===== src/rtl/sdm_uart_pkg.sv =====
// Shared types and constants for the ADC sample UART streamer.
package sdm_uart_pkg;

   typedef enum logic [1:0] {
      IDLE,
      START,
      DATA,
      STOP
   } tx_state_e;

   localparam int FRAME_BYTES    = 3;
   localparam int UART_DATA_BITS = 8;

endpackage


===== src/rtl/adc_uart_streamer_if.sv =====
// Byte handshake between the frame sequencer and the byte serializer.
// A byte transfers on any clk edge where byte_valid && byte_ready; byte_data is
// stable while byte_valid is high, and byte_ready never depends on byte_valid.
interface adc_uart_streamer_if;
   logic       byte_valid;
   logic       byte_ready;
   logic [7:0] byte_data;

   modport master (output byte_valid, output byte_data, input byte_ready);
   modport slave  (input byte_valid, input byte_data, output byte_ready);
endinterface


===== src/rtl/uart_byte_tx.sv =====
// 8N1 serializer for one byte: start bit, 8 data bits LSB first, stop bit.
module uart_byte_tx
   import sdm_uart_pkg::*;
#(
   parameter int CLKS_PER_BIT = 434
) (
   input  logic                 clk,
   input  logic                 rst_n,
   adc_uart_streamer_if.slave   byte_if,
   output logic                 uart_tx_o,
   output tx_state_e            state_o
);

   localparam int CW = $clog2(CLKS_PER_BIT);
   localparam int BW = $clog2(UART_DATA_BITS);

   tx_state_e       state_q;
   logic [CW-1:0]   baud_cnt_q;
   logic [BW-1:0]   bit_cnt_q;
   logic [7:0]      shift_q;
   logic            tx_q;
   logic            baud_end;
   logic            line_bit;

   assign baud_end = (baud_cnt_q == CW'(CLKS_PER_BIT - 1));

   // Accepting in the last STOP cycle lets the next start bit follow with no gap.
   assign byte_if.byte_ready = (state_q == IDLE) || ((state_q == STOP) && baud_end);

   always_comb begin
      line_bit = 1'b1;
      case (state_q)
         START:   line_bit = 1'b0;
         DATA:    line_bit = shift_q[0];
         default: line_bit = 1'b1;
      endcase
   end

   always_ff @(posedge clk or negedge rst_n) begin
      if (!rst_n) begin
         state_q    <= IDLE;
         baud_cnt_q <= '0;
         bit_cnt_q  <= '0;
         shift_q    <= '0;
         tx_q       <= 1'b1;
      end else begin
         // The line is the state's bit delayed one clock, so it carries no input path.
         tx_q <= line_bit;
         case (state_q)
            IDLE: begin
               baud_cnt_q <= '0;
               if (byte_if.byte_valid) begin
                  state_q <= START;
                  shift_q <= byte_if.byte_data;
               end
            end
            START: begin
               if (baud_end) begin
                  baud_cnt_q <= '0;
                  bit_cnt_q  <= '0;
                  state_q    <= DATA;
               end else begin
                  baud_cnt_q <= baud_cnt_q + CW'(1);
               end
            end
            DATA: begin
               if (baud_end) begin
                  baud_cnt_q <= '0;
                  shift_q    <= {1'b0, shift_q[7:1]};
                  if (bit_cnt_q == BW'(UART_DATA_BITS - 1)) begin
                     bit_cnt_q <= '0;
                     state_q   <= STOP;
                  end else begin
                     bit_cnt_q <= bit_cnt_q + BW'(1);
                  end
               end else begin
                  baud_cnt_q <= baud_cnt_q + CW'(1);
               end
            end
            STOP: begin
               if (baud_end) begin
                  baud_cnt_q <= '0;
                  if (byte_if.byte_valid) begin
                     state_q <= START;
                     shift_q <= byte_if.byte_data;
                  end else begin
                     state_q <= IDLE;
                  end
               end else begin
                  baud_cnt_q <= baud_cnt_q + CW'(1);
               end
            end
            default: state_q <= IDLE;
         endcase
      end
   end

   assign uart_tx_o = tx_q;
   assign state_o   = state_q;

endmodule


===== src/rtl/adc_uart_streamer.sv =====
// Buffers ADC samples in a small FIFO and streams each one over UART as a
// 3-byte frame: sync byte, sample high byte, sample low byte.
module adc_uart_streamer
   import sdm_uart_pkg::*;
#(
   parameter int         SAMPLE_WIDTH = 16,
   parameter int         CLKS_PER_BIT = 434,
   parameter int         FIFO_DEPTH   = 4,
   parameter logic [7:0] SYNC_BYTE    = 8'hA5
) (
   input  logic                          clk,
   input  logic                          rst_n,
   input  logic [SAMPLE_WIDTH-1:0]       sample_in,
   input  logic                          sample_valid,
   input  logic                          clear_overflow,
   output logic                          uart_tx,
   output logic                          busy,
   output logic                          overflow,
   output logic [$clog2(FIFO_DEPTH):0]   fifo_level
);

   localparam int PW = $clog2(FIFO_DEPTH);
   localparam int LW = PW + 1;

   if (SAMPLE_WIDTH != 16) begin : g_bad_sample_width
      $error("SAMPLE_WIDTH must be 16");
   end
   if (CLKS_PER_BIT < 2) begin : g_bad_clks_per_bit
      $error("CLKS_PER_BIT must be at least 2");
   end
   if ((FIFO_DEPTH < 2) || ((FIFO_DEPTH & (FIFO_DEPTH - 1)) != 0)) begin : g_bad_fifo_depth
      $error("FIFO_DEPTH must be a power of two >= 2");
   end

   logic [SAMPLE_WIDTH-1:0] mem_q [FIFO_DEPTH];
   logic [PW-1:0]           wr_ptr_q, rd_ptr_q;
   logic [LW-1:0]           level_q, level_d;
   logic [1:0]              byte_idx_q, byte_idx_d;
   logic [SAMPLE_WIDTH-1:0] sample_q, sample_d;
   logic                    overflow_q, overflow_d;
   logic                    busy_q;
   logic                    fifo_full, fifo_empty;
   logic                    handshake, pop, push, drop;
   logic [7:0]              byte_data;
   tx_state_e               tx_state;

   adc_uart_streamer_if byte_if ();

   uart_byte_tx #(.CLKS_PER_BIT(CLKS_PER_BIT)) u_byte_tx (
      .clk       (clk),
      .rst_n     (rst_n),
      .byte_if   (byte_if),
      .uart_tx_o (uart_tx),
      .state_o   (tx_state)
   );

   assign fifo_full  = (level_q == LW'(FIFO_DEPTH));
   assign fifo_empty = (level_q == '0);

   // byte_idx_q names the next byte to hand over; index 0 needs a fresh sample.
   assign byte_if.byte_valid = (byte_idx_q != 2'd0) || !fifo_empty;
   assign byte_if.byte_data  = byte_data;

   always_comb begin
      byte_data = SYNC_BYTE;
      case (byte_idx_q)
         2'd1:    byte_data = sample_q[15:8];
         2'd2:    byte_data = sample_q[7:0];
         default: byte_data = SYNC_BYTE;
      endcase
   end

   assign handshake = byte_if.byte_valid && byte_if.byte_ready;
   assign pop       = handshake && (byte_idx_q == 2'd0);
   assign push      = sample_valid && (!fifo_full || pop);
   assign drop      = sample_valid && fifo_full && !pop;

   always_comb begin
      level_d    = level_q;
      byte_idx_d = byte_idx_q;
      sample_d   = pop ? mem_q[rd_ptr_q] : sample_q;
      overflow_d = drop ? 1'b1 : (clear_overflow ? 1'b0 : overflow_q);
      if (push && !pop) level_d = level_q + LW'(1);
      if (pop && !push) level_d = level_q - LW'(1);
      if (handshake) begin
         byte_idx_d = (byte_idx_q == 2'(FRAME_BYTES - 1)) ? 2'd0 : byte_idx_q + 2'd1;
      end
   end

   always_ff @(posedge clk or negedge rst_n) begin
      if (!rst_n) begin
         wr_ptr_q   <= '0;
         rd_ptr_q   <= '0;
         level_q    <= '0;
         byte_idx_q <= 2'd0;
         sample_q   <= '0;
         overflow_q <= 1'b0;
         busy_q     <= 1'b0;
      end else begin
         if (push) wr_ptr_q <= wr_ptr_q + PW'(1);
         if (pop)  rd_ptr_q <= rd_ptr_q + PW'(1);
         level_q    <= level_d;
         byte_idx_q <= byte_idx_d;
         sample_q   <= sample_d;
         overflow_q <= overflow_d;
         // Registered like uart_tx, so busy falls as the last stop bit ends.
         busy_q     <= (tx_state != IDLE) || (level_q != '0);
      end
   end

   always_ff @(posedge clk) begin
      if (push) mem_q[wr_ptr_q] <= sample_in;
   end

   assign busy       = busy_q;
   assign overflow   = overflow_q;
   assign fifo_level = level_q;

endmodule


===== config.mk =====
export PLATFORM = ihp-sg13g2
export DESIGN_NAME = adc_uart_streamer
export DESIGN_NICKNAME = d
export VERILOG_FILES = /design/src/rtl/sdm_uart_pkg.sv /design/src/rtl/adc_uart_streamer_if.sv /design/src/rtl/uart_byte_tx.sv /design/src/rtl/adc_uart_streamer.sv
export SDC_FILE = /design/constraint.sdc
export NUM_CORES = 1
export LEC_CHECK = 0
export BUFFER_PORTS_ARGS = -buffer_cell sg13g2_buf_2
export CAP_MARGIN = 30
export CORE_MARGIN = 20
export CORE_UTILIZATION = 55
export CTS_CLUSTER_SIZE = 8
export DETAILED_ROUTE_END_ITERATION = 12
export PLACE_DENSITY = 0.76
export SYNTH_ARGS = -nofsm -noshare
export SYNTH_HDL_FRONTEND = slang
export SYNTH_SLANG_ARGS = --single-unit

===== constraint.sdc =====
create_clock -name clk -period 2.05 [get_ports clk]
set_input_delay 0.1025 -clock clk [delete_from_list [all_inputs] [get_ports clk]]
set_output_delay 0.1025 -clock clk [all_outputs]
set_load 0.05 [all_outputs]

===== ihp-sg13g2_excerpts/config.mk =====
# From ihp-sg13g2/config.mk (excerpt)
# The design's config.mk overrides what is set with ?=.
export DONT_USE_CELLS += \
sg13g2_lgcp_1 \
sg13g2_sighold \
sg13g2_slgcp_1 \
sg13g2_dfrbp_2
export IO_PLACER_V ?= Metal2
export IO_PLACER_H ?= Metal3
export CORE_MARGIN ?= 17.5
export PLACE_DENSITY ?= 0.65
export MIN_ROUTING_LAYER    ?= Metal2
export MAX_ROUTING_LAYER    ?= Metal5

===== ihp-sg13g2_excerpts/tech.lef =====
# From ihp-sg13g2/lef/sg13g2_tech.lef (excerpt)
LAYER Metal1
  TYPE ROUTING ;
  DIRECTION HORIZONTAL ;
  PITCH 0.42 ;
  WIDTH 0.16 ;
END Metal1
LAYER Metal2
  TYPE ROUTING ;
  DIRECTION VERTICAL ;
  PITCH 0.48 ;
  WIDTH 0.20 ;
END Metal2
LAYER Metal3
  TYPE ROUTING ;
  DIRECTION HORIZONTAL ;
  PITCH 0.42 ;
  WIDTH 0.20 ;
END Metal3
LAYER Metal4
  TYPE ROUTING ;
  DIRECTION VERTICAL ;
  PITCH 0.48 ;
  WIDTH 0.20 ;
END Metal4
LAYER Metal5
  TYPE ROUTING ;
  DIRECTION HORIZONTAL ;
  PITCH 0.42 ;
  WIDTH 0.20 ;
END Metal5
# From ihp-sg13g2/lef/sg13g2_stdcell.lef (excerpt)
SITE CoreSite
  CLASS CORE ;
  SIZE 0.48 BY 3.78 ;
END CoreSite

===== ihp-sg13g2_excerpts/setRC.tcl =====
# From ihp-sg13g2/setRC.tcl (excerpt)
# Resistance in kohm and capacitance in pF, per um of wire. Final timing uses extracted values instead.
set_layer_rc -layer Metal2 -resistance 2.53519E-03 -capacitance 1.69121E-04
set_layer_rc -layer Metal3 -resistance 1.54329E-03 -capacitance 1.82832E-04
set_layer_rc -layer Metal4 -resistance 6.31424E-04 -capacitance 1.66454E-04
set_layer_rc -layer Metal5 -resistance 6.84051E-04 -capacitance 8.57431E-05
set_wire_rc -signal -resistance 2.07259E-03 -capacitance 1.73072E-04
set_wire_rc -clock -resistance 2.48603E-03 -capacitance 1.44812E-04

===== ihp-sg13g2_excerpts/cells.lib =====
/* An excerpt, not the whole library; the values are those that the flow read. Cells: for some kinds
   of gate, the type with the most total area after synthesis of run 1. It also covers part of the
   worst setup path after synthesis of run 1. Delay tables are given for some arcs of that path, cut
   to the rows and columns near its slews and loads. The other tables are samples, cut to their
   first index points. Other cells, attributes and tables are omitted. */
/* ihp-sg13g2/lib/sg13g2_stdcell_typ_1p20V_25C.lib */
library (sg13g2_stdcell_typ_1p20V_25C) {
  delay_model : table_lookup;
  capacitive_load_unit (1,pf);
  leakage_power_unit : "1pW";
  time_unit : "1ns";
  voltage_unit : "1V";
  nom_temperature : 25;
  nom_voltage : 1.2;
  operating_conditions (sg13g2_stdcell_typ_1p20V_25C) {
    process : 1;
    temperature : 25;
    voltage : 1.2;
  }
  lu_table_template (TIMING_DELAY_7x7ds1) {
    variable_1 : input_net_transition;
    variable_2 : total_output_net_capacitance;
  }
  power_lut_template (passive_POWER_7x1ds1) {
    variable_1 : input_transition_time;
  }
  cell (sg13g2_buf_16) {
    area : 45.36;
    cell_leakage_power : 1385.39;
    pin (X) {
      direction : "output";
      function : "A";
      timing () {
        related_pin : "A";
        timing_sense : positive_unate;
        timing_type : combinational;
        cell_fall (TIMING_DELAY_7x7ds1) {
          index_1 ("0.0186, 0.0966, 0.174");
          index_2 ("0.001, 0.3744, 0.624");
          values ( \
            "0.0631229, 0.12956, 0.165312", \
            "0.100157, 0.167888, 0.203552", \
            "0.124746, 0.194519, 0.230303" \
          );
        }
      }
    }
    pin (A) {
      direction : "input";
      capacitance : 0.0170499;
    }
  }
  cell (sg13g2_dfrbpq_1) {
    area : 48.9888;
    cell_leakage_power : 510.516;
    pin (Q) {
      direction : "output";
      function : "IQ";
      timing () {
        related_pin : "CLK";
        timing_sense : non_unate;
        timing_type : rising_edge;
        cell_fall (TIMING_DELAY_7x7ds1) {
          index_1 ("0.0186, 0.0966");
          index_2 ("0.001, 0.0234");
          values ( \
            "0.154285, 0.209118", \
            "0.191894, 0.246853" \
          );
        }
      }
    }
    pin (CLK) {
      direction : "input";
      capacitance : 0.00276968;
      internal_power () {
        rise_power (passive_POWER_7x1ds1) {
          index_1 ("0.0186, 0.0966");
          values ( \
            "0.0110468, 0.0106605" \
          );
        }
      }
    }
    pin (D) {
      direction : "input";
      capacitance : 0.00141962;
    }
    pin (RESET_B) {
      direction : "input";
      capacitance : 0.00508666;
    }
    ff (IQ,IQN) {
      clear : "RESET_B'";
      clocked_on : "CLK";
      next_state : "D";
    }
  }
  cell (sg13g2_mux2_1) {
    area : 18.144;
    cell_leakage_power : 246.339;
    pin (X) {
      direction : "output";
      function : "(!S*A0)+(S*A1)";
    }
    pin (A0) {
      direction : "input";
      capacitance : 0.00278055;
    }
    pin (A1) {
      direction : "input";
      capacitance : 0.00288461;
    }
    pin (S) {
      direction : "input";
      capacitance : 0.00505031;
    }
  }
  cell (sg13g2_nor2_1) {
    area : 7.2576;
    cell_leakage_power : 82.9235;
    pin (Y) {
      direction : "output";
      function : "!(A+B)";
    }
    pin (A) {
      direction : "input";
      capacitance : 0.00304068;
    }
    pin (B) {
      direction : "input";
      capacitance : 0.00291906;
    }
  }
  cell (sg13g2_nor4_2) {
    area : 21.7728;
    pin (Y) {
      direction : "output";
      function : "!(A+B+C+D)";
      timing () {
        related_pin : "A";
        timing_sense : negative_unate;
        timing_type : combinational;
        cell_rise (TIMING_DELAY_7x7ds1) {
          index_1 ("0.0186, 0.0966");
          index_2 ("0.001, 0.0468");
          values ( \
            "0.111204, 0.386114", \
            "0.13666, 0.41212" \
          );
        }
      }
    }
    pin (A) {
      direction : "input";
      capacitance : 0.00575888;
    }
    pin (B) {
      direction : "input";
      capacitance : 0.00571716;
    }
    pin (C) {
      direction : "input";
      capacitance : 0.00567206;
    }
    pin (D) {
      direction : "input";
      capacitance : 0.00553397;
    }
  }
  cell (sg13g2_o21ai_1) {
    area : 9.072;
    cell_leakage_power : 126.64;
    pin (Y) {
      direction : "output";
      function : "!((A1+A2)*B1)";
      timing () {
        related_pin : "A2";
        timing_sense : negative_unate;
        timing_type : combinational;
        cell_fall (TIMING_DELAY_7x7ds1) {
          index_1 ("0.174, 0.3294, 0.6408");
          index_2 ("0.001, 0.0234");
          values ( \
            "0.0752713, 0.197652", \
            "0.0903018, 0.244209", \
            "0.105905, 0.314431" \
          );
        }
      }
    }
    pin (A1) {
      direction : "input";
      capacitance : 0.00337155;
    }
    pin (A2) {
      direction : "input";
      capacitance : 0.0033406;
    }
    pin (B1) {
      direction : "input";
      capacitance : 0.00320963;
    }
  }
  cell (sg13g2_or3_1) {
    area : 12.7008;
    pin (X) {
      direction : "output";
      function : "(A+B+C)";
      timing () {
        related_pin : "A";
        timing_sense : positive_unate;
        timing_type : combinational;
        cell_fall (TIMING_DELAY_7x7ds1) {
          index_1 ("0.0186, 0.0966");
          index_2 ("0.001, 0.0234");
          values ( \
            "0.132965, 0.207909", \
            "0.159973, 0.235072" \
          );
        }
      }
    }
    pin (A) {
      direction : "input";
      capacitance : 0.00259423;
    }
    pin (B) {
      direction : "input";
      capacitance : 0.00252763;
    }
    pin (C) {
      direction : "input";
      capacitance : 0.00240308;
    }
  }
}

Word-level counts from Yosys, hierarchy flattened
Memories as Yosys holds them, arrays and structs flattened. A register that Yosys moved wholly into a read port is not among the register bits.
Cells that the tools add are included.

operators by class
  multipliers = 0
  magnitude comparators = 0
  div/mod/pow operators = 0
  add/subtract/negate cells = 7
  equality and inequality tests = 13
  bitwise gates (word level) = 0
  reductions and logical operators = 31
  multiplexer cells = 26
  shift operators = 0

operator list
  kind                                                    count
  two-way mux 8 bit                                       3
  one-hot mux 8 bit (3 select lines)                      1
  one-hot mux 9 bit (2 select lines)                      1
  one-hot mux 8 bit (2 select lines)                      1
  two-way mux 3 bit                                       5
  two-way mux 2 bit                                       6
  nonzero test 2 bit                                      5
  adder 9 x 1 -> 9 bit (second input constant)            1
  equality test 9 bit (second input constant)             1
  two-way mux 9 bit                                       1
  logical AND 1 bit                                       8
  inequality test 2 x 1 -> 1 bit (second input constant)  4
  one-hot mux 2 bit (4 select lines)                      1
  adder 2 x 1 -> 2 bit (second input constant)            3
  adder 3 x 1 -> 3 bit (second input constant)            2
  equality test 2 bit (second input constant)             3
  equality test 3 bit (second input constant)             2
  one-hot mux 3 bit (2 select lines)                      1
  AND reduction 3 bit                                     2
  nonzero test 3 bit                                      2
  zero test 1 bit                                         5
  two-way mux 1 bit                                       5
  AND reduction 5 bit                                     1
  equality test 2 x 1 -> 1 bit (second input constant)    2
  7 further kinds                                         11

word-level totals
  bits in read-only memories = 0
  memories kept = 1
  latch bits = 0
  word-level logic and storage cells = 89
  RAM bits = 64
  input bits = 20
  register bits after elaboration = 34

memories
  memory  depth  width  read ports  clocked after memory_dff  wr ports  line                     text
  mem_q   4      16     1           1                         1         adc_uart_streamer.sv:35  logic [SAMPLE_WIDTH-1:0] mem_q [FIFO_DEPTH];

Longest topological paths before layout
Gate-level depths: netlist of run 1.

  word-level depth = 10
  depth in mapped cells = 9
  gate-level depth less buffers = 5

Cells and area by module
A second synthesis of run 1 with hierarchy kept.

second synthesis, totals
  cell total of the unflattened synthesis = 422
  area total of the unflattened synthesis = 9824.6 um2

by module, submodules not included
  module             cells an instance  instances  seq. area each (um2)  area each (um2)
  adc_uart_streamer  285                1          4458.0                7620.2
  uart_byte_tx       137                1          1126.7                2204.5

Least setup slack after synthesis of run 1
Ideal clock, no wire load.

  path kind = reg-to-reg
  from = register u_byte_tx.baud_cnt_q[1]
  to = memory mem_q[3][10]
  path slack = 0.657 ns
  library setup time = 0.118 ns
  period minus slack after synthesis = 1.393 ns
  required time = 1.932 ns
  cell stages (with the launch flop) = 9
  data arrival time = 1.275 ns
  cell sequence = dfrbpq_1 -> or3_1 -> or4_1 -> buf_4 -> nor4_2 -> o21ai_1 -> buf_4 -> buf_16 -> mux2_1

on the way
  word-level cells in the longest chain between the ends = 9

ends and longest elaborated chain
  item                                     line                      text
  from (decl)                              uart_byte_tx.sv:18        logic [CW-1:0] baud_cnt_q;
  from (signal assigned)                   uart_byte_tx.sv:63        baud_cnt_q <= baud_cnt_q + CW'(1);
  from (signal assigned)                   uart_byte_tx.sv:77        baud_cnt_q <= baud_cnt_q + CW'(1);
  from (signal assigned)                   uart_byte_tx.sv:90        baud_cnt_q <= baud_cnt_q + CW'(1);
  equality test 9 bit                      uart_byte_tx.sv:25        assign baud_end = (baud_cnt_q == CW'(CLKS_PER_BIT - 1));
  logical AND 1 bit                        uart_byte_tx.sv:28        assign byte_if.byte_ready = (state_q == IDLE) || ((state_q == STOP) && baud_end);
  logical OR 1 bit                         uart_byte_tx.sv:28
  logical AND 1 bit                        adc_uart_streamer.sv:73   assign handshake = byte_if.byte_valid && byte_if.byte_ready;
  logical AND 1 bit                        adc_uart_streamer.sv:74   assign pop = handshake && (byte_idx_q == 2'd0);
  logical OR 1 bit                         adc_uart_streamer.sv:75   assign push = sample_valid && (!fifo_full || pop);
  logical AND 1 bit                        adc_uart_streamer.sv:75
  two-way mux 1 bit                        adc_uart_streamer.sv:112  if (push) mem_q[wr_ptr_q] <= sample_in;
  two-way mux 1 bit (not written as such)  adc_uart_streamer.sv:112
  to (decl)                                adc_uart_streamer.sv:35

Every way passes these cells.

Worst setup path in the final report of run 1
  from = register u_byte_tx.baud_cnt_q[1]
  to = memory mem_q[1][6]

Same word-level chain as after synthesis.

Cells and area after synthesis of run 1, for the excerpt's cell types
cells by type
  library cell      count  area of all instances (um2)
  dfrbpq_1          114    5584.7
  mux2_1            89     1614.8
  o21ai_1           26     235.9
  nor2_1            28     203.2
  buf_16            4      181.4
  nor4_2            2      43.5
  or3_1             2      25.4
  other types (26)  148    1915.7
  all cells         413    9804.7

Slew, load and delay along the worst setup path after synthesis of run 1
Ideal clock, no wire load.

launch
  path kind = reg-to-reg
  launch clock arrival = 0.0000 ns

arc by arc
  library cell  timing arc  edge in and out  input transition (ns)  fanout  load (pF)  cell delay (ns)
  dfrbpq_1      CLK -> Q    rise -> fall     0.0000                 5       0.0163     0.1828
  or3_1         A -> X      fall -> fall     0.0584                 4       0.0111     0.1807
  or4_1         D -> X      fall -> fall     0.0587                 1       0.0036     0.1639
  buf_4         A -> X      fall -> fall     0.0439                 10      0.0330     0.0969
  nor4_2        A -> Y      fall -> rise     0.0404                 6       0.0201     0.2332
  o21ai_1       A2 -> Y     rise -> fall     0.2313                 1       0.0036     0.0960
  buf_4         A -> X      fall -> fall     0.0596                 7       0.0468     0.1141
  buf_16        A -> X      fall -> fall     0.0506                 10      0.0500     0.0871
  mux2_1        S -> X      fall -> rise     0.0263                 1       0.0014     0.1201

at the end point
  data arrival time = 1.2750 ns
  required time = 1.9322 ns
  path slack = 0.6572 ns

==> results by group, run 1 <==
Floorplan
  • Starting Density: 57.4%
  • Die area: 30100 um^2
  • Core box area: 17100 um^2
  • Die span in y: 174 um
  • N_taps: 0
  • Io pins: 26
  • Die X: 174 um
  • Row count: 34

CTS
  • Worst skew pair latency: 430 ps
  • Num CTS Buffers: 49
  • CTS tree: done
  • CTS root buffer: buf_4
  • Htree depth: 5
  • Number of clock sinks: 114
  • Reg clk slew, reported paths: 40 ps
  • Clock tree buffer depth: 3

Timing
  • TNS Setup: 0 ps
  • RSZ-0062 raised after global routing: no
  • Max-fanout violation count: 1
  • Fmax: 550 MHz
  • Tmin final: 1820 ps
  • Worst slew margin: 75.4%
  • Hold Vio Cnt, Final: 0
  • Final max-slew violation count: 0
  • Worst-margin pin slew: 616 ps
  • Final Setup Violations: 0
  • Fin crit share: 88.6%
  • Hold Slack: 47.1 ps
  • Final clock skew: 11.3 ps

Synthesis
  • Sequential-to-total area share from yosys stat: 57.0%
  • #FFs+latches synth: 114
  • Post-synthesis cell type count: 33
  • Synth Flop Type: dfrbpq_1
  • Post-Synthesis Cells: 413
  • Yosys warns: 1
  • Syn Area/Cell: 23.7 um^2
  • Mapped Area: 9810 um^2

Layout
  • # nets final: 599
  • Layout fillers: 755
  • Share of layout cells above drive strength 1: 14.4%
  • Layout area overhead: 18.4%
  • Antenna Cells: 0

Power and ir drop
  • Lkg Pwr: 427 nW
  • Worst VDD drop: 8.87 mV
  • Overall Power: 8.66 mW
  • Power Density: 746 nW/um^2

Worst setup path
  • Reg2reg path depth: 6
  • Crit path launch type: register
  • Crit path kind: reg2reg
  • Setup crit end kind: register
  • Crit path max fanout: 8
  • WP data required: 2350 ps
  • CP arrival: 2120 ps

Placed design
  • Detailed Place HPWL: 10600 um
  • Number of buffers inserted by port buffering: 25
  • RD Place Congestion: 0.475

Global route
  • First-pass GRT wire length: 24500 um
  • Gr usage total: 6.99%
  • Largest net degree at the start of global routing: 17
  • Global route overflow: 0
  • Initial antenna violation count: 0
  • Vias in the first global route: 3797

Status
  • Status: finished, violations left
  • Failing checks: fanout limit

Route
  • Avg Vias per Cell: 5.95
  • Vias post-DR: 3519
  • Routed WL: 15100 um
  • Pre-antenna DRT Iters: 4
  • Iteration-0 DRC Markers: 175
  • # DRC: 0
  • DRT antenna net count: 0
  • Avg WL per Cell: 25.5 um

Hold path
  • Hold path depth: 4
  • Worst min path class: in2reg

Run
  • Max Cap Violations: 0
[cells in the mapped netlist (2+ instances only)]
library cell,count,area [um^2]
buf_1,13,94.3
a22oi_1,8,86.8
nand2_1,16,116
dfrbpq_1,114,5580
or2_1,2,18.1
nand3_1,3,27.2
nor2_1,28,203
or3_1,2,25.4
xor2_1,5,72.6
buf_16,4,181
buf_2,4,36.3
mux2_1,89,1610
and2_1,3,27.2
or4_1,2,29.0
xnor2_1,9,131
o21ai_1,26,236
nor2b_1,6,54.4
a21oi_1,13,118
a221oi_1,3,43.5
nand2b_1,7,63.5
nor4_1,2,21.8
nor4_2,2,43.5
nand4_1,2,21.8
buf_4,6,87.1
mux4_1,16,610
a21o_1,5,63.5
nor3_1,7,63.5
inv_1,11,59.9
[layout make-up]
class | instances | area, um^2 | share of cell area [%]
Sequential cell | 114 | 5580 | 48.1
Multi-Input combinational cell | 259 | 3730 | 32.1
Clock buffer | 49 | 856 | 7.37
Timing Repair Buffer | 80 | 840 | 7.23
Tie cell | 64 | 464 | 4.00
Clock inverter | 14 | 76.2 | 0.656
Inverter | 11 | 59.9 | 0.516
[final timing paths]
path                                          from                      end  slack [ps]
max                        u_byte_tx.baud_cnt_q[1]              mem_q[1][6]         230
min                                   sample_valid            fifo_level[0]          50
max reg2reg                u_byte_tx.baud_cnt_q[1]              mem_q[1][6]         230
min reg2reg                   u_byte_tx.shift_q[0]      u_byte_tx.uart_tx_o         280
max in group asynchronous                    rst_n  u_byte_tx.baud_cnt_q[8]        1270
min in group asynchronous                    rst_n              wr_ptr_q[0]         270
[flip-flops by register name (all words and copies together) (netlist names)]
name,cells
wr_ptr_q,2
overflow,1
rd_ptr_q,2
u_byte_tx.uart_tx_o,1
sample_q,16
mem_q,64
u_byte_tx.baud_cnt_q,9
fifo_level,3
u_byte_tx.state_o,2
byte_idx_q,2
u_byte_tx.shift_q,8
u_byte_tx.bit_cnt_q,3
busy,1
[power breakdown]
part | switching (mW) | internal, mW
sequential | 0.447 | 4.40
clock | 0.691 | 1.18
combinational | 0.758 | 1.19
total | 1.90 | 6.76
[per-layer routing]
| layer | up-vias | share of wire, % | global-route usage (%) | wire length (um) |
|---|---|---|---|---|
| Metal1 | 1870 | - | - | - |
| Metal2 | 1594 | 55 | 18.0 | 8360 |
| Metal3 | 55 | 43 | 10.8 | 6500 |
| Metal4 | 0 | 1.4 | 0.0298 | 207 |
| Metal5 | - | 0 | 0 | 0 |
[stage by stage]
stage	cell area [um^2]	worst slack, ps	instances	utilization [%]
finish	11600	233	591	68.0
global route	11600	161	591	68.0
CTS	11600	268	591	68.0
detailed placement	10400	298	509	60.7
global placement	10400	318	509	60.7
floorplan	10300	657	476	-
[placed cells by master, fill, tap and decap left out, types with 2 or more instances in the layout]
cell and count:
buf_2 30, tiehi 64, o21ai_1 26, or2_1 2, nor2b_1 6, xor2_1 5, nand4_1 2, buf_8 18
nand2_1 16, xnor2_1 9, mux2_1 89, nor4_1 2, a21o_1 5, mux4_1 16, nand3_1 3, dfrbpq_1 114
nand2b_1 7, nor3_1 7, or4_1 2, a221oi_1 3, inv_1 25, or3_1 2, buf_4 33, a21oi_1 13
and2_1 3, nor2_1 28, buf_1 29, nor4_2 2, a22oi_1 8, dlygate4sd3_1 19
[logic make-up (layout without fill, tap and decap cells)]
group	count (synthesis)	after routing	share of synthesized area (%)
buf+inv	39	154	4.92
compound gates	55	55	5.59
other cells	1	64	0.0740
flops	114	114	57.0
xor+xnor	14	14	2.07
mux	105	105	22.7
simple gates	85	85	7.70
[what timing repair did]
action / 4_1_cts / 5_1_grt
hold endpoints to repair: 69 / 0
gates resized for setup: 0 / 0
hold buffers: 19 / 0
setup buffers: 0 / 0
[worst max-delay path: stages, from the launching register on]
cell and delay (ps):
dfrbpq_1 210, or3_1 210, or4_1 230, nor4_2 330
o21ai_1 320, buf_2 230, mux2_1 180
No activity file was read; power rests on OpenSTA's default activity.
==> inputs of run 2 (changes only) <==
--- a/config.mk
+++ b/config.mk
@@ -7,11 +7,13 @@
 export LEC_CHECK = 0
 export BUFFER_PORTS_ARGS = -buffer_cell sg13g2_buf_2
 export CAP_MARGIN = 30
+export CELL_PAD_IN_SITES_DETAIL_PLACEMENT = 1
+export CELL_PAD_IN_SITES_GLOBAL_PLACEMENT = 2
 export CORE_MARGIN = 20
-export CORE_UTILIZATION = 55
+export CORE_UTILIZATION = 49
 export CTS_CLUSTER_SIZE = 8
 export DETAILED_ROUTE_END_ITERATION = 12
-export PLACE_DENSITY = 0.76
+export PLACE_DENSITY_LB_ADDON = 0.1
 export SYNTH_ARGS = -nofsm -noshare
 export SYNTH_HDL_FRONTEND = slang
 export SYNTH_SLANG_ARGS = --single-unit
==> run 2 against run 1 <==
  * The run still ends with fanout limit unresolved
  * Critical path depth unchanged
  * Final area grew 5.4%
  * Routed wire length up 10%
  * Largest power group unchanged
==> results by group, run 2 (same netlist as run 1, synthesis figures left out) <==
CTS
  • Num CTS Buffers: 49 (unchanged)
  • Post-CTS sizing: 0 (unchanged)
  • CTS root buffer: buf_8
  • Reg clk slew, reported paths: 20 ps (-20 ps)
  • Htree depth: 5 (unchanged)
  • CTS tree: done
  • Worst skew pair latency: 370 ps (-60 ps)
  • Number of clock sinks: 114 (unchanged)
  • Post-CTS setup buffers: 0 (unchanged)
  • Clock tree buffer depth: 3 (unchanged)

Global route
  • Gr usage total: 6.99% (about the same)
  • Largest net degree at the start of global routing: 17 (unchanged)
  • Vias in the first global route: 3875 (+2.1%)
  • Global route overflow: 0 (unchanged)
  • Initial antenna violation count: 0 (unchanged)
  • First-pass GRT wire length: 26200 um (+7.1%)

Timing
  • Worst slew margin: 85.3% (+9.9 points)
  • Tmin final: 1820 ps (+3.36 ps)
  • Post-route setup slack: 230 ps (-3.36 ps)
  • Final Setup Violations: 0 (unchanged)
  • Final max-slew violation count: 0 (unchanged)
  • Fin crit share: 88.8% (+0.16 points)
  • Hold Vio Cnt, Final: 0 (unchanged)
  • Worst-margin pin slew: 368 ps (-249 ps)
  • TNS Setup: 0 ps (unchanged)
  • Fmax: 549 MHz (-0.18%)
  • Max-fanout violation count: 1 (unchanged)
  • Final clock skew: 9.15 ps (-2.14 ps)
  • RSZ-0062 raised after global routing: no
  • Hold Slack: 111 ps (+64.2 ps)

Power and ir drop
  • Power Density: 821 nW/um^2 (+10%)
  • Lkg Pwr: 482 nW (+13%)
  • Worst VDD drop: 13.6 mV (+53%)

Placed design
  • Post-DP Area: 10400 um^2 (about the same)
  • Number of buffers inserted by port buffering: 25 (unchanged)
  • Detailed Place HPWL: 11900 um (+13%)
  • Pre-CTS setup slack: 276 ps (-21.8 ps)
  • RD Place Congestion: 0.472 (-0.46%)

Status
  • Status: finished, violations left
  • Failing checks: fanout limit

Layout
  • Most flops, register: mem_q
  • Layout fillers: 1069 (+42%)
  • Biggest regs: mem_q: 64 flops, sample_q: 16 flops, u_byte_tx.baud_cnt_q: 9 flops
  • Largest register FFs: 64 (unchanged)
  • Most frequent cells in the layout: dfrbpq_1 (114), mux2_1 (89), tiehi (64)
  • Commonest non-fill, non-tap cell in the layout: dfrbpq_1
  • Design area: 12200 um^2 (+5.4%)
  • Share of layout cells above drive strength 1: 13.5% (-0.91 points)
  • Layout area overhead: 24.8%
  • # nets final: 602 (+0.50%)
  • Antenna Cells: 0 (unchanged)
  • Fin util: 63.7% (-4.2 points)

Worst setup path
  • Worst path max stage delay: 360 ps (+30 ps)
  • Crit path max fanout: 8 (unchanged)
  • Crit path launch type: register
  • Slowest-stage cell, CP: nor4_2
  • WP data required: 2290 ps (-60 ps)
  • Worst path bufs/invs: 1 (unchanged)
  • Crit path kind: reg2reg
  • Cells along the critical path: or3_1, or4_1, nor4_2, o21ai_1, buf_1, mux2_1
  • Setup crit end kind: register
  • CP arrival: 2060 ps (-60 ps)
  • Crit-path leading delay family: simple AND/OR/NAND/NOR gates

Route
  • Vias post-DR: 3545 (+0.74%)
  • # DRC: 0 (unchanged)
  • Avg WL per Cell: 28.0 um (+9.9%)
  • Routed WL: 16600 um (+10%)
  • Pre-antenna DRT Iters: 4 (unchanged)
  • DRT antenna net count: 0 (unchanged)
  • Avg Vias per Cell: 5.97 (+0.23%)
  • Iteration-0 DRC Markers: 153 (-13%)

Floorplan
  • Io pins: 26 (unchanged)
  • Die X: 181 um (+4.6%)
  • Starting Density: 51.1% (-6.3 points)
  • Row count: 36 (+5.9%)
  • Die area: 32900 um^2 (+9.4%)
  • Die span in y: 181 um (+4.6%)
  • N_taps: 0 (unchanged)
  • Core box area: 19200 um^2 (+12%)

Hold path
  • Worst min path class: in2reg

Run
  • Max Cap Violations: 0 (unchanged)
-- run 2: report_power, final --
group	internal (mW)	switching, mW
Combinational	1.17	0.777
Clock	2.33	0.899
Sequential	4.40	0.461
Total	7.91	2.14
-- run 2: path summary, 6_finish.rpt --
path	endpoint	slack, ps	cells past startpoint	start
max	mem_q[2][6]	230	6	u_byte_tx.baud_cnt_q[1]
min	fifo_level[1]	110	4	sample_valid
max reg2reg	mem_q[2][6]	230	6	u_byte_tx.baud_cnt_q[1]
min reg2reg	overflow	290	2	overflow
max in group asynchronous	u_byte_tx.uart_tx_o	1170	4	rst_n
min in group asynchronous	sample_q[1]	350	2	rst_n
-- run 2: tightest hold or removal path, stage by stage --
cell     delay, ps
buf_2           80
or4_1          100
nor3_1          50
o21ai_1         80
-- run 2: cell type report --
class | count | area [um^2] | area share [%]
clock inverters | 14 | 76.2 | 0.623
tie cells | 64 | 464 | 3.80
flip-flops and latches | 114 | 5580 | 45.6
repair buffers | 83 | 815 | 6.66
inverters | 11 | 59.9 | 0.489
clock buffers | 49 | 1500 | 12.3
multi-input cells | 259 | 3730 | 30.5
-- run 2: what timing repair did --
action                                  4_1_cts  5_1_grt
hold endpoints to repair                     68        0
hold buffers                                 18        0
endpoints found under the setup margin        0        0
-- run 2: stage by stage --
step / power, mW / cells
6_report: 10.0 / 594
5_1_grt: 10.5 / 594
4_1_cts: 10.1 / 594
3_5_place_dp: 6.81 / 513
3_3_place_gp: 6.73 / 513
2_1_floorplan: 6.39 / 476
-- run 2: layer usage --
metal / up-vias / global-route usage [%] / routed length (um)
Metal3: 48 / 10.4 / 6870
Metal4: 0 / 0.0949 / 276
Metal2: 1623 / 18.5 / 9490
Metal5: - / 0 / 0
Metal1: 1874 / - / -
==> inputs of run 3 (changes only) <==
==> constraint.sdc (replaced) <==
create_clock -name clk -period 2.05 [get_ports clk]
set_input_delay 0.205 -clock clk [delete_from_list [all_inputs] [get_ports clk]]
set_output_delay 0.205 -clock clk [all_outputs]
set_load 0.05 [all_outputs]
==> run 3 against run 2 <==
  * Total power down 0.45%
  * Cell count is 2.9% lower
  * The flow still finishes with violations (fanout limit)
  * Final area is 2.3% lower
  * Clock power barely moved
==> results by group, run 3 (same netlist as run 1, synthesis figures left out) <==
Layout
  • Antenna Cells: 0 (unchanged)
  • # nets final: 585 (-2.8%)
  • Layout area overhead: 21.9%
  • Fin util: 62.3% (-1.4 points)
  • Commonest non-fill, non-tap cell in the layout: dfrbpq_1
  • Design area: 12000 um^2 (-2.3%)
  • Most frequent cells in the layout: dfrbpq_1 (114), mux2_1 (89), tiehi (64)
  • Layout fillers: 1080 (+1.0%)
  • Layout Cells excl Fill: 577 (-2.9%)
  • Largest register FFs: 64 (unchanged)
  • Most flops, register: mem_q
  • Biggest regs: mem_q: 64 flops, sample_q: 16 flops, u_byte_tx.baud_cnt_q: 9 flops
  • Share of layout cells above drive strength 1: 13.9% (+0.40 points)

Route
  • Routed WL: 16300 um (-2.0%)
  • Wire length on Metal3: 7030 um (+2.3%)
  • Avg Vias per Cell: 6.10 (+2.2%)
  • Vias post-DR: 3521 (-0.68%)
  • DRT antenna net count: 0 (unchanged)
  • # DRC: 0 (unchanged)
  • Avg WL per Cell: 28.3 um (+0.91%)
  • Metal2 WL: 8950 um (-5.7%)
  • Pre-antenna DRT Iters: 4 (unchanged)
  • Iteration-0 DRC Markers: 108 (-29%)
  • DR WL Metal4: 328 um (+19%)

Floorplan
  • Core box area: 19200 um^2 (unchanged)
  • Die span in y: 181 um (unchanged)
  • Die X: 181 um (unchanged)
  • Row count: 36 (unchanged)
  • N_taps: 0 (unchanged)
  • Starting Density: 51.1% (unchanged)
  • Io pins: 26 (unchanged)
  • Die area: 32900 um^2 (unchanged)

CTS
  • Worst skew pair latency: 370 ps (about the same)
  • CTS root buffer: buf_8
  • CTS Hold Bufs: 1 (-17)
  • Num CTS Buffers: 49 (unchanged)
  • Htree depth: 5 (unchanged)
  • Post-CTS sizing: 0 (unchanged)
  • Clock tree buffer depth: 3 (unchanged)
  • Reg clk slew, reported paths: 20 ps (about the same)
  • CTS tree: done
  • Post-CTS setup buffers: 0 (unchanged)
  • Number of clock sinks: 114 (unchanged)

Power and ir drop
  • Power Density: 836 nW/um^2 (+1.9%)
  • Worst VDD drop: 7.03 mV (-48%)
  • Lkg Pwr: 497 nW (+3.1%)
  • Overall Power: 10.0 mW (-0.45%)

Global route
  • Initial antenna violation count: 0 (unchanged)
  • Gr usage total: 6.82% (-0.17 points)
  • Global route overflow: 0 (unchanged)
  • Vias in the first global route: 3862 (-0.34%)
  • First-pass GRT wire length: 25800 um (-1.7%)
  • Largest net degree at the start of global routing: 17 (unchanged)

Status
  • Failing checks: fanout limit
  • Status: finished, violations left

Timing
  • Worst slew margin: 85.6% (+0.24 points)
  • Final max-slew violation count: 0 (unchanged)
  • Fmax: 558 MHz (+1.6%)
  • Max-fanout violation count: 1 (unchanged)
  • Final Setup Violations: 0 (unchanged)
  • Fin crit share: 87.4% (-1.4 points)
  • Final clock skew: 12.6 ps (+3.45 ps)
  • Tmin final: 1790 ps (-27.9 ps)
  • RSZ-0062 raised after global routing: no
  • Worst-margin pin slew: 362 ps (-6.04 ps)
  • Post-route setup slack: 258 ps (+27.9 ps)
  • TNS Setup: 0 ps (unchanged)
  • Hold Vio Cnt, Final: 0 (unchanged)
  • Hold Slack: 56.7 ps (-54.6 ps)

Worst setup path
  • CP arrival: 2030 ps (-30 ps)
  • Crit path launch type: register
  • Setup crit end kind: register
  • WP data required: 2290 ps (about the same)
  • Crit path max fanout: 7 (-1)
  • CP Launch Point: u_byte_tx.baud_cnt_q[1]
  • Crit path kind: reg2reg
  • Crit Reg-Reg Startpoint: u_byte_tx.baud_cnt_q[1]

Placed design
  • Post-DP Area: 10400 um^2 (unchanged)
  • Number of buffers inserted by port buffering: 25 (unchanged)
  • Detailed Place HPWL: 11900 um (+0.12%)
  • Pre-CTS setup slack: 273 ps (-2.86 ps)
  • RD Place Congestion: 0.472 (about the same)
  • Total placed cells including tap cells: 513 (unchanged)

Hold path
  • Hold path start: sample_in[12]
  • Worst min path class: in2reg

Run
  • Max Cap Violations: 0 (unchanged)
run 3: cell count changes in the layout (fill, tap and decap cells not counted), sizes merged:
cell	before	now
dlygate4sd3	18	1
run 3: path summary, 6_finish.rpt:
kind / end / slack [ps] / depth (start not counted)
setup reg to reg: mem_q[1][1] / 260 / 6
setup / recovery: mem_q[1][1] / 260 / 6
hold / removal: mem_q[0][12] / 60 / 2
hold reg to reg: overflow / 290 / 2
max in group asynchronous: u_byte_tx.baud_cnt_q[5] / 1440 / 3
min in group asynchronous: sample_q[1] / 80 / 1
run 3: layout make-up:
class / instances / area, um^2 / area share [%]
Sequential cell: 114 / 5580 / 46.7
Clock inverter: 14 / 76.2 / 0.637
Multi-Input combinational cell: 259 / 3730 / 31.2
Inverter: 11 / 59.9 / 0.501
Tie cell: 64 / 464 / 3.88
Timing Repair Buffer: 66 / 537 / 4.49
Clock buffer: 49 / 1500 / 12.6
run 3: where the power goes:
part	switching, mW	internal [mW]
combinational	0.762	1.16
sequential	0.458	4.40
clock	0.889	2.33
run 3: metal layers:
metal / vias to the layer above / part of all wire [%] / track usage [%]
Metal1: 1844 / - / -
Metal2: 1634 / 55 / 17.5
Metal3: 43 / 43 / 10.6
Metal4: 0 / 2.0 / 0
Metal5: - / 0 / 0
run 3: critical path, cell delays in order, from the launching register on:
cell and delay (ps):
dfrbpq_1 220, or3_1 210, or4_1 220, nor4_2 350
o21ai_1 260, buf_1 230, mux2_1 180
